===== src/rtl/change_dispenser.sv =====
// Coin payout unit: accepts a change amount and ejects coins greedily (dollar, quarter,
// dime, nickel), one timed solenoid pulse plus recovery gap per coin, then pulses done.
module change_dispenser #(
  parameter int unsigned PULSE_CYCLES = 4,
  parameter int unsigned GAP_CYCLES   = 2
) (
  input  logic        clk,
  input  logic        reset,
  input  logic        change_valid,
  input  logic [15:0] change,
  output logic        ready,
  output logic        eject_dollar,
  output logic        eject_quarter,
  output logic        eject_dime,
  output logic        eject_nickel,
  output logic [15:0] remaining,
  output logic [7:0]  coin_count,
  output logic        residue_err,
  output logic        done
);

  localparam logic [7:0] PulseLast = 8'(PULSE_CYCLES - 1);
  localparam logic [7:0] GapLast   = 8'((GAP_CYCLES > 0) ? GAP_CYCLES - 1 : 0);

  typedef enum logic [2:0] {StIdle, StSelect, StPulse, StGap, StDone} state_e;

  state_e      state_q, state_d;
  logic [1:0]  sel_q, sel_d;  // 0 dollar, 1 quarter, 2 dime, 3 nickel
  logic [7:0]  cnt_q, cnt_d;
  logic [15:0] remaining_q, remaining_d;
  logic [7:0]  coin_q, coin_d;
  logic        residue_q, residue_d;
  logic        ready_q, ready_d;
  logic        done_q, done_d;
  logic [3:0]  eject_q, eject_d;
  logic [15:0] denom;

  always_comb begin
    unique case (sel_q)
      2'd0:    denom = 16'd100;
      2'd1:    denom = 16'd25;
      2'd2:    denom = 16'd10;
      default: denom = 16'd5;
    endcase
  end

  always_comb begin
    state_d     = state_q;
    sel_d       = sel_q;
    cnt_d       = cnt_q;
    remaining_d = remaining_q;
    coin_d      = coin_q;
    residue_d   = residue_q;

    unique case (state_q)
      StIdle: begin
        if (change_valid) begin
          remaining_d = change;
          coin_d      = 8'd0;
          residue_d   = (change % 16'd5) != 16'd0;
          state_d     = StSelect;
        end
      end
      StSelect: begin
        if (remaining_q < 16'd5) begin
          state_d = StDone;
        end else begin
          if (remaining_q >= 16'd100)     sel_d = 2'd0;
          else if (remaining_q >= 16'd25) sel_d = 2'd1;
          else if (remaining_q >= 16'd10) sel_d = 2'd2;
          else                            sel_d = 2'd3;
          cnt_d   = PulseLast;
          state_d = StPulse;
        end
      end
      StPulse: begin
        if (cnt_q == 8'd0) begin
          // The coin only counts once its full pulse has completed.
          remaining_d = remaining_q - denom;
          coin_d      = (coin_q == 8'hFF) ? coin_q : coin_q + 8'd1;
          cnt_d       = GapLast;
          state_d     = (GAP_CYCLES == 0) ? StSelect : StGap;
        end else begin
          cnt_d = cnt_q - 8'd1;
        end
      end
      StGap: begin
        if (cnt_q == 8'd0) state_d = StSelect;
        else               cnt_d   = cnt_q - 8'd1;
      end
      StDone:  state_d = StIdle;
      default: state_d = StIdle;
    endcase

    // Outputs are registered from the next state so they line up with the state register.
    ready_d = (state_d == StIdle);
    done_d  = (state_d == StDone);
    eject_d = (state_d == StPulse) ? (4'b1000 >> sel_d) : 4'b0000;
  end

  always_ff @(posedge clk or posedge reset) begin
    if (reset) begin
      state_q     <= StIdle;
      sel_q       <= 2'd0;
      cnt_q       <= 8'd0;
      remaining_q <= 16'd0;
      coin_q      <= 8'd0;
      residue_q   <= 1'b0;
      ready_q     <= 1'b1;
      done_q      <= 1'b0;
      eject_q     <= 4'b0000;
    end else begin
      state_q     <= state_d;
      sel_q       <= sel_d;
      cnt_q       <= cnt_d;
      remaining_q <= remaining_d;
      coin_q      <= coin_d;
      residue_q   <= residue_d;
      ready_q     <= ready_d;
      done_q      <= done_d;
      eject_q     <= eject_d;
    end
  end

  assign ready         = ready_q;
  assign done          = done_q;
  assign remaining     = remaining_q;
  assign coin_count    = coin_q;
  assign residue_err   = residue_q;
  assign eject_dollar  = eject_q[3];
  assign eject_quarter = eject_q[2];
  assign eject_dime    = eject_q[1];
  assign eject_nickel  = eject_q[0];

endmodule

===== config.mk =====
export PLATFORM = ihp-sg13g2
export DESIGN_NAME = change_dispenser
export DESIGN_NICKNAME = d
export VERILOG_FILES = /design/src/rtl/change_dispenser.sv
export SDC_FILE = /design/constraint.sdc
export NUM_CORES = 1
export LEC_CHECK = 0
export ABC_CLOCK_PERIOD_IN_PS = 4620
export BUFFER_PORTS_ARGS = -buffer_cell sg13g2_buf_2
export CORE_ASPECT_RATIO = 1.1
export CORE_MARGIN = 25
export CORE_UTILIZATION = 35
export DETAILED_ROUTE_END_ITERATION = 10
export GPL_ROUTABILITY_DRIVEN = 0
export SLEW_MARGIN = 40
export SYNTH_ARGS = -nofsm -noshare
export SYNTH_HDL_FRONTEND = slang
export SYNTH_SLANG_ARGS = --single-unit

===== constraint.sdc =====
create_clock -name clk -period 4.62 [get_ports clk]
set_clock_uncertainty 0.05 [all_clocks]
set_input_delay 0.924 -clock clk [delete_from_list [all_inputs] [get_ports clk]]
set_output_delay 0.924 -clock clk [all_outputs]
set_load 0.005 [all_outputs]

==> summary.txt, run 1 <==
GRT
  – Total gr overflow: 0
  – Largest net degree at the start of global routing: 9
  – Initial antenna violation count: 0
  – First-pass GRT wire length: 24.9 mm
  – GRT Total Usage: 5.58%
  – Vias in the first global route: 4043

Job
  – Max Cap Viol: 0

Power
  – Seq pwr share: 52.7%
  – PD cells: 139 mW/mm^2
  – Leakage: about 800 nW
  – Internal Pwr Total: between 0.0007 and 0.0008 W
  – Clock network fraction of total power: 23.1%
  – Sw Ratio: 25.3%
  – Switching power: 0.000270 W
  – Comb pwr share: 24.2%
  – Worst vdd ir: 0.00148 V
  – Pwr Total: between 0.001 and 0.0015 W

STA
  – Hold WS: between 0.2 and 0.25 ns
  – Worst-Margin Slew: 0.500 ns
  – Max_slew headroom: 80.1%
  – Final Hold Viols: 0
  – Max Freq: 0.240 GHz
  – Max Slew Vio Count: 0
  – Final Cycle Share: 90.0%
  – Final worst path period need: 4.16 ns
  – Max-fanout violation count: 0
  – Total negative slack: 0 ns
  – Finish-stage setup viols: 0
  – RSZ-0062 raised after global routing: false

Routing
  – DRT antenna net count: 0
  – Drt wl/cell: 24.9 um
  – WL Metal2: 8.21 mm
  – Highest Signal Layer: Metal4
  – Post-Route WL: 15.4 mm
  – Metal3 WL: about 6.6 mm
  – DR pass1 iterations: 4
  – Total number of vias: 4227
  – DRT iter0 DRCs: 311
  – DR WL Metal4: 669 um
  – Post-DR vias/cell: roughly 6.8
  – DRC errors left: 0

Final layout
  – Reg area: 0.00211 mm^2
  – Most frequent cells in the layout: nor2_1, o21ai_1, buf_2, nand2_1, dfrbpq_1
  – Nets: 635
  – Fillers: about 1300
  – Area growth syn-to-layout: 6.70%
  – N_diodes: 0
  – Ratio of cells with drive above 1 in the final layout: 10.5%
  – Commonest non-fill, non-tap cell in the layout: nor2_1
  – Area of the multi-input gates: about 0.0044 mm^2

Die
  – Core Area: 0.0200 mm^2
  – Tap cells: 0
  – Row count: 39
  – Starting Density: 35.9%
  – Die span in y: about 200 um
  – Die W: 187 um
  – Die area: 0.0374 mm^2
  – Io pins: 50

CTS
  – Root Buffer: buf_8
  – CTS clk-pin slew, worst paths: ~0.030 ns
  – CTS tree: done
  – # Post-CTS Setup Buffers: 0
  – CTS buffer count: 9
  – Hold Buf Count CTS: 0
  – Clock Sinks: 43
  – Longest Clk Path Bufs: 2
  – Post-cts resize count: 0
  – H-tree Lvls: 3
  – Worst skew pair latency: about 0.17 ns

Worst hold path
  – Hold Crit Class: reg -> reg
  – Hold depth: 2

Logic synthesis
  – Ys Warns: 1
  – Syn Inst Count: between 500 and 600
  – Leading area contributor after synthesis: dfrbpq_1
  – Area contributors post-synth: dfrbpq_1, o21ai_1, nor2_1, a221oi_1, nand2_1
  – FF+latch count, synth: 43
  – Yosys cell types: 32
  – Syn nets: 587
  – Sequential area share after synthesis: 29.3%
  – Mapped cell area: 0.00718 mm^2
  – Synth top area share: around 29%
  – Synthesized area per cell: 12.6 um^2

Critical path
  – Worst endpoint data arrival time: 4.16 ns
  – Slowest cell on crit path: a221oi_1
  – WS Path Type: in -> reg
  – WP buf/inv: 5
  – CP Depth: 19
  – Cells along the critical path: buf_2 -> buf_1 -> buf_1 -> nor2_1 -> a221oi_1 -> a22oi_1 -> buf_1 -> a21o_1 -> a221oi_1 -> a22oi_1 -> buf_1 -> a221oi_1 -> o21ai_1 -> nand4_1 -> nand4_1 -> and3_1 -> o21ai_1 -> a221oi_1 -> a21oi_1
  – Critical R2R Capture: remaining[14]
  – Internal reg-to-reg setup slack: 2.38 ns
  – CP endpoint: residue_err
  – FF-to-FF Start: sel_q[0]
  – CP Launch Point: change[13]
  – Crit path max fanout: 8
  – CP peak stage delay: 0.47 ns
  – Startpoint Class: input port
  – Data required, critical path: 4.62 ns
  – Crit path max-delay family: compound AO/OA/AOI/OAI gates
  – Worst r2r path cells: 14
  – Crit path capture type: flop

Place
  – Dpl hpwl: 12.3 mm
  – Port bufs: roughly 50

Outcome
  – Status: complete, no violations
## logic make-up after synthesis
logic type / count (synthesis) / share of synthesized area (%)
mux: 9 / 2.27
compound gates: 147 / 21.9
flops: 43 / 29.3
simple gates: 274 / 34.9
xor+xnor: 12 / 2.43
buf+inv: 83 / 9.15
## layout make-up
class | count | area share (%)
multi-input cells | 442 | 57.7
flip-flops and latches | 43 | 27.5
repair buffers | 85 | 9.24
clock buffers | 9 | 2.77
inverters | 35 | 2.49
clock inverters | 5 | 0.355
## Yosys cell counts (all sizes together)
master and instances:
or3 4, and2 14, dfrbpq 43, nor2b 16, and3 5, nand4 8
xnor2 8, inv 35, nand3 33, or4 7, nand2 49, nor2 61
a21o 14, a21oi 24, a22oi 24, nand3b 9, nor3 19, a221oi 27
or2 14, nor4 12, buf 48, o21ai 58, nand2b 15, mux2 9
and4 8, xor2 4
## through the flow
| stage | setup slack, ns | instances | instance area (um^2) | utilization, % |
|---|---|---|---|---|
| 2_1_floorplan | 1.17 | 568 | 7180 | - |
| 3_3_place_gp | 0.521 | 605 | 7420 | 37.1 |
| 3_5_place_dp | 0.371 | 605 | 7420 | 37.1 |
| 4_1_cts | 0.563 | 619 | 7660 | 38.3 |
| 5_1_grt | 0.127 | 619 | 7660 | 38.3 |
| 6_report | 0.462 | 619 | 7660 | 38.3 |
## sequential cells by signal, indices dropped and copies added (netlist names)
signal,cells
residue_err,1
remaining,16
ready,1
sel_q,2
eject_q,4
coin_count,8
cnt_q,8
done,1
state_q,2
## per-layer routing
metal	track usage [%]	vias to the layer above
Metal1	-	2149
Metal4	0.0965	0
Metal2	14.8	1940
Metal5	0	-
Metal3	8.18	138
## worst reg2reg max path, stage delays in order, from the launching register on
cell and delay (ns):
dfrbpq_1 0.22, buf_1 0.17, nor2b_1 0.27, o21ai_1 0.09, o21ai_1 0.10, o21ai_1 0.09
a22oi_1 0.21, and2_1 0.19, nand2_1 0.13, or2_1 0.13, or2_1 0.12, nor2_1 0.08
mux2_1 0.17, inv_1 0.03, a22oi_1 0.06
## how the worst min path moves through the flow
stage / from / to
after floorplan: cnt_q[7] / cnt_q[7]
after global placement: cnt_q[7] / cnt_q[7]
after detailed placement: cnt_q[7] / cnt_q[7]
after CTS: cnt_q[7] / cnt_q[7]
after global routing: cnt_q[7] / cnt_q[7]
final: cnt_q[7] / cnt_q[7]
## power by group through the flow
| stage | clock (W) | combinational, W | sequential [W] |
|---|---|---|---|
| after global placement | 0 | 0.000250 | 0.000567 |
| after CTS | 0.000251 | 0.000258 | 0.000563 |
| after detailed placement | 0 | 0.000257 | 0.000567 |
| after global routing | 0.000265 | 0.000288 | 0.000567 |
| final | 0.000246 | 0.000258 | 0.000562 |
| after floorplan | 0 | 0.000195 | 0.000560 |
Power figures use the tool's default switching activity.
==> run 2, diff against run 1 <==
Settings changed: REMOVE_ABC_BUFFERS from default to 1.
==> summary.txt, run 2 (synthesis results as in run 1) <==
Outcome
  – Status: complete, no violations

GRT
  – GRT Max-Usage Layer: Metal2
  – First-pass GRT wire length: 24.4 mm (-2.0%)
  – Largest net degree at the start of global routing: 9 (unchanged)
  – GRT Metal3 Usage: 7.37% (-0.81 points)
  – Metal4 GRT Util: 0.0482% (-0.048 points)
  – Vias in the first global route: 3952 (-2.3%)
  – Initial antenna violation count: 0 (unchanged)
  – Metal2 GRT Util: 15.3% (+0.57 points)
  – GRT Total Usage: 5.46% (-0.11 points)
  – Total gr overflow: 0 (unchanged)

Final layout
  – Area of the multi-input gates: 0.00442 mm^2 (unchanged)
  – Fillers: 1332 (+0.45%)
  – Ratio of cells with drive above 1 in the final layout: 10.3% (-0.16 points)
  – Commonest non-fill, non-tap cell in the layout: nor2_1
  – Most frequent cells in the layout: nor2_1, o21ai_1, nand2_1, buf_2, dfrbpq_1
  – Area growth syn-to-layout: 6.67% (about the same)
  – Max FFs per register: 16 (unchanged)
  – Nets: 635 (unchanged)
  – Reg area: 0.00211 mm^2 (unchanged)
  – N_diodes: 0 (unchanged)

Routing
  – DR pass1 iterations: 4 (unchanged)
  – DRT antenna net count: 0 (unchanged)
  – Drt wl/cell: 24.7 um (-1.0%)
  – DRC errors left: 0 (unchanged)
  – Post-Route WL: 15.3 mm (-1.0%)
  – DRT iter0 DRCs: 289 (-7.1%)
  – Post-DR vias/cell: 6.74 (-1.3%)
  – Total number of vias: 4170 (-1.3%)

Die
  – Tap cells: 0 (unchanged)
  – Die W: 187 um (unchanged)
  – Io pins: 50 (unchanged)
  – Core Area: 0.0200 mm^2 (unchanged)
  – Die span in y: 200 um (unchanged)
  – Die area: 0.0374 mm^2 (unchanged)
  – Starting Density: 35.9% (unchanged)
  – Row count: 39 (unchanged)

CTS
  – CTS buffer count: 9 (unchanged)
  – Longest Clk Path Bufs: 2 (unchanged)
  – Post-cts resize count: 0 (unchanged)
  – Hold Buf Count CTS: 0 (unchanged)
  – # Post-CTS Setup Buffers: 0 (unchanged)
  – CTS tree: done
  – Root Buffer: buf_8
  – Worst skew pair latency: 0.17 ns (about the same)
  – Clock Sinks: 43 (unchanged)
  – H-tree Lvls: 3 (unchanged)
  – CTS clk-pin slew, worst paths: 0.03 ns (about the same)

Job
  – Max Cap Viol: 0 (unchanged)

STA
  – Total negative slack: 0 ns (unchanged)
  – RSZ-0062 raised after global routing: false
  – Worst Slack Setup Final: 0.560 ns (+0.0980 ns)
  – Finish-stage setup viols: 0 (unchanged)
  – Max Freq: 0.246 GHz (+2.4%)
  – Final Hold Viols: 0 (unchanged)
  – Final worst path period need: 4.06 ns (-0.0980 ns)
  – Max Slew Vio Count: 0 (unchanged)
  – Max_slew headroom: 81.5% (+1.4 points)
  – Max-fanout violation count: 0 (unchanged)
  – Final Cycle Share: 87.9% (-2.1 points)
  – Worst-Margin Slew: 0.465 ns (-0.0351 ns)
  – Hold WS: 0.226 ns (-0.00596 ns)

Power
  – Worst vdd ir: 0.00357 V (+140%)
  – Leakage: 795 nW (-0.55%)
  – PD cells: 139 mW/mm^2 (-0.20%)
  – Pwr Total: 0.00106 W (-0.22%)

Place
  – Post-place setup slack: 0.407 ns (+0.0356 ns)
  – Dpl hpwl: 12.4 mm (+0.45%)
  – Port bufs: 49 (unchanged)

Critical path
  – Crit path max fanout: 8 (unchanged)
  – Data required, critical path: 4.62 ns (about the same)
  – WS Path Type: in -> reg
  – Worst endpoint data arrival time: 4.06 ns (-0.10 ns)
  – Startpoint Class: input port
  – Crit path capture type: flop

Worst hold path
  – Hold Crit Class: reg -> reg
==> run 2: cell count changes in the layout (fill, tap and decap cells not counted) <==
cell   delta
buf_1     +1
buf_2     -1
==> run 2: layer usage <==
layer   wire [um]  vias up  part of all wire, %
Metal1          -     2153                    -
Metal2       8740     1900                   57
Metal3       5960      117                   39
Metal4        565        0                  3.7
Metal5          0        -                    0
==> run 2: final timing paths <==
check | start | end | slack, ns | cells after the start
max | change[13] | residue_err | 0.56 | 18
min | cnt_q[7] | cnt_q[7] | 0.23 | 2
max in group asynchronous | reset | remaining[2] | 2.54 | 6
max reg2reg | sel_q[0] | remaining[14] | 2.28 | 15
min in group asynchronous | reset | remaining[14] | 0.99 | 2
min reg2reg | cnt_q[7] | cnt_q[7] | 0.23 | 2
==> run 2: cell type report <==
class | count | share of cell area [%]
multi-input combinational | 442 | 57.7
sequential | 43 | 27.5
inverter | 35 | 2.49
timing repair buffer | 85 | 9.21
clock inverter | 5 | 0.355
clock buffer | 9 | 2.77
==> run 2: power by group <==
part | internal (W) | switching, W
clock network | 0.000146 | 0.0000982
registers | 0.000534 | 0.0000297
logic | 0.000115 | 0.000140
total | 0.000795 | 0.000268
==> run 2: worst max-delay path, stage by stage <==
cell and delay (ns):
buf_2 0.09, buf_1 0.16, inv_1 0.15, nand3_1 0.11, a21o_1 0.19, nand3_1 0.24, a21o_1 0.18, a221oi_1 0.29
a22oi_1 0.18, buf_1 0.18, a221oi_1 0.44, o21ai_1 0.23, a21o_1 0.17, nand4_1 0.08, and3_1 0.14, o21ai_1 0.07
a221oi_1 0.16, a21oi_1 0.09
==> run 2: metrics by stage <==
stage | instance area, um^2 | instances | utilization [%]
2_1_floorplan | 6720 | 520 | -
3_3_place_gp | 7420 | 605 | 37.1
3_5_place_dp | 7420 | 605 | 37.1
4_1_cts | 7660 | 619 | 38.3
5_1_grt | 7660 | 619 | 38.3
6_report | 7660 | 619 | 38.3
==> run 3, diff against run 2 <==
Settings changed: CTS_CLUSTER_SIZE from default to 4, RECOVER_POWER from default to 100.
==> summary.txt, run 3 (synthesis results as in run 1) <==
Place
  – Dpl hpwl: 12.4 mm (unchanged)
  – Port bufs: 49 (unchanged)

Power
  – Sw Ratio: 25.2% (+0.026 points)
  – Clock network fraction of total power: 23.1% (about the same)
  – Seq pwr share: 53.3% (+0.3 points)
  – Leakage: 795 nW (about the same)
  – Switching power: 0.000266 W (-0.65%)
  – PD cells: 139 mW/mm^2 (about the same)
  – Internal Pwr Total: 0.000789 W (-0.79%)
  – Worst vdd ir: 0.00303 V (-15%)
  – Comb pwr share: 23.5% (-0.5 points)

Worst hold path
  – Hold Crit Class: reg -> reg
  – Hold depth: 2 (unchanged)

STA
  – Final Cycle Share: 88.9% (+0.98 points)
  – Max Freq: 0.244 GHz (-1.1%)
  – Worst-Margin Slew: 0.466 ns (+0.00139 ns)
  – Total negative slack: 0 ns (unchanged)
  – Max-fanout violation count: 0 (unchanged)
  – Max_slew headroom: 81.4% (about the same)
  – Final Hold Viols: 0 (unchanged)
  – Finish-stage setup viols: 0 (unchanged)
  – Final worst path period need: 4.11 ns (+0.0452 ns)
  – Max Slew Vio Count: 0 (unchanged)
  – RSZ-0062 raised after global routing: false

Routing
  – DRC errors left: 0 (unchanged)
  – DR pass1 iterations: 5 (+1)
  – DRT iter0 DRCs: 274 (-5.2%)
  – Post-DR vias/cell: 6.76 (+0.34%)
  – Drt wl/cell: 24.6 um (-0.21%)
  – DRT antenna net count: 0 (unchanged)
  – Total number of vias: 4184 (+0.34%)
  – Post-Route WL: 15.2 mm (-0.21%)

Final layout
  – Nets: 635 (unchanged)
  – Most frequent cells in the layout: buf_1, nor2_1, o21ai_1, nand2_1, dfrbpq_1
  – Commonest non-fill, non-tap cell in the layout: buf_1
  – Max FFs per register: 16 (unchanged)
  – Post-layout util: 38.0% (-0.30 points)
  – Area of the multi-input gates: 0.00442 mm^2 (unchanged)
  – Ratio of cells with drive above 1 in the final layout: 5.01% (-5.3 points)
  – Reg area: 0.00211 mm^2 (unchanged)
  – Fillers: 1346 (+1.1%)
  – Area growth syn-to-layout: 5.84%
  – N_diodes: 0 (unchanged)

GRT
  – GRT Total Usage: 5.46% (unchanged)
  – Total gr overflow: 0 (unchanged)
  – Largest net degree at the start of global routing: 9 (unchanged)
  – First-pass GRT wire length: 24.4 mm (unchanged)
  – Initial antenna violation count: 0 (unchanged)
  – Vias in the first global route: 3952 (unchanged)

Critical path
  – Worst endpoint data arrival time: 4.11 ns (+0.05 ns)
  – Crit path capture type: flop
  – Crit path max fanout: 8 (unchanged)
  – Startpoint Class: input port
  – WS Path Type: in -> reg
  – Data required, critical path: 4.62 ns (about the same)
  – Worst r2r path cells: 15 (unchanged)

Die
  – Core Area: 0.0200 mm^2 (unchanged)
  – Die W: 187 um (unchanged)
  – Die area: 0.0374 mm^2 (unchanged)
  – Starting Density: 35.9% (unchanged)
  – Tap cells: 0 (unchanged)
  – Die span in y: 200 um (unchanged)
  – Row count: 39 (unchanged)
  – Io pins: 50 (unchanged)

Job
  – Max Cap Viol: 0 (unchanged)

CTS
  – CTS buffer count: 9 (unchanged)
  – Clock Sinks: 43 (unchanged)
  – Root Buffer: buf_8
  – CTS tree: done
  – Post-cts resize count: 0 (unchanged)
  – H-tree Lvls: 3 (unchanged)
  – Hold Buf Count CTS: 0 (unchanged)
  – Worst skew pair latency: 0.17 ns (about the same)
  – # Post-CTS Setup Buffers: 0 (unchanged)
  – Longest Clk Path Bufs: 2 (unchanged)
  – CTS clk-pin slew, worst paths: 0.03 ns (about the same)

Outcome
  – Status: complete, no violations
[run 3: cell types whose count changed in the layout (fill, tap and decap cells not counted)]
cell and delta:
buf_1 +33, buf_2 -33
[run 3: power by group through the flow]
stage                     combinational, W  clock [W]  sequential [W]
after floorplan                   0.000172          0        0.000561
after detailed placement          0.000254          0        0.000568
after global routing              0.000278   0.000264        0.000568
final                             0.000249   0.000244        0.000563
after CTS                         0.000255   0.000251        0.000564
after global placement            0.000248          0        0.000567
[run 3: layer usage]
metal	up-vias	track usage (%)	routed length, um
Metal3	130	7.37	5930
Metal4	0	0.0482	595
Metal5	-	0	0
Metal2	1901	15.3	8710
Metal1	2153	-	-
[run 3: stage by stage]
step | setup WS, ns | std cells | hold slack [ns] | power [W] | instance area [um^2]
floorplan | 0.886 | 520 | 0.201 | 0.000733 | 6720
CTS | 0.599 | 619 | 0.225 | 0.00107 | 7660
finish | 0.514 | 619 | 0.228 | 0.00106 | 7600
detailed placement | 0.407 | 605 | 0.218 | 0.000822 | 7420
global route | 0.0820 | 619 | 0.252 | 0.00111 | 7600
global placement | 0.538 | 605 | 0.214 | 0.000815 | 7420
[run 3: worst max-delay path, stage by stage]
cell,delay [ns]
buf_1,0.12
buf_1,0.20
xnor2_1,0.20
a21oi_1,0.07
a221oi_1,0.20
a221oi_1,0.22
nand2b_1,0.13
a221oi_1,0.28
a22oi_1,0.19
buf_1,0.18
a221oi_1,0.44
o21ai_1,0.23
a21o_1,0.17
nand4_1,0.08
and3_1,0.14
o21ai_1,0.07
a221oi_1,0.16
a21oi_1,0.09
[run 3: final cells by class]
type / count / share of cell area [%]
inverters: 35 / 2.51
repair buffers: 85 / 8.50
flip-flops and latches: 43 / 27.7
multi-input cells: 442 / 58.1
clock inverters: 5 / 0.358
clock buffers: 9 / 2.79
[run 3: worst paths after layout]
path	startpoint	slack, ns	endpoint
max in group asynchronous	reset	2.55	remaining[2]
worst max-delay path	change[15]	0.51	residue_err
worst max register to register	sel_q[0]	2.29	remaining[14]
worst min register to register	cnt_q[7]	0.23	cnt_q[7]
worst min-delay path	cnt_q[7]	0.23	cnt_q[7]
min in group asynchronous	reset	0.99	remaining[14]
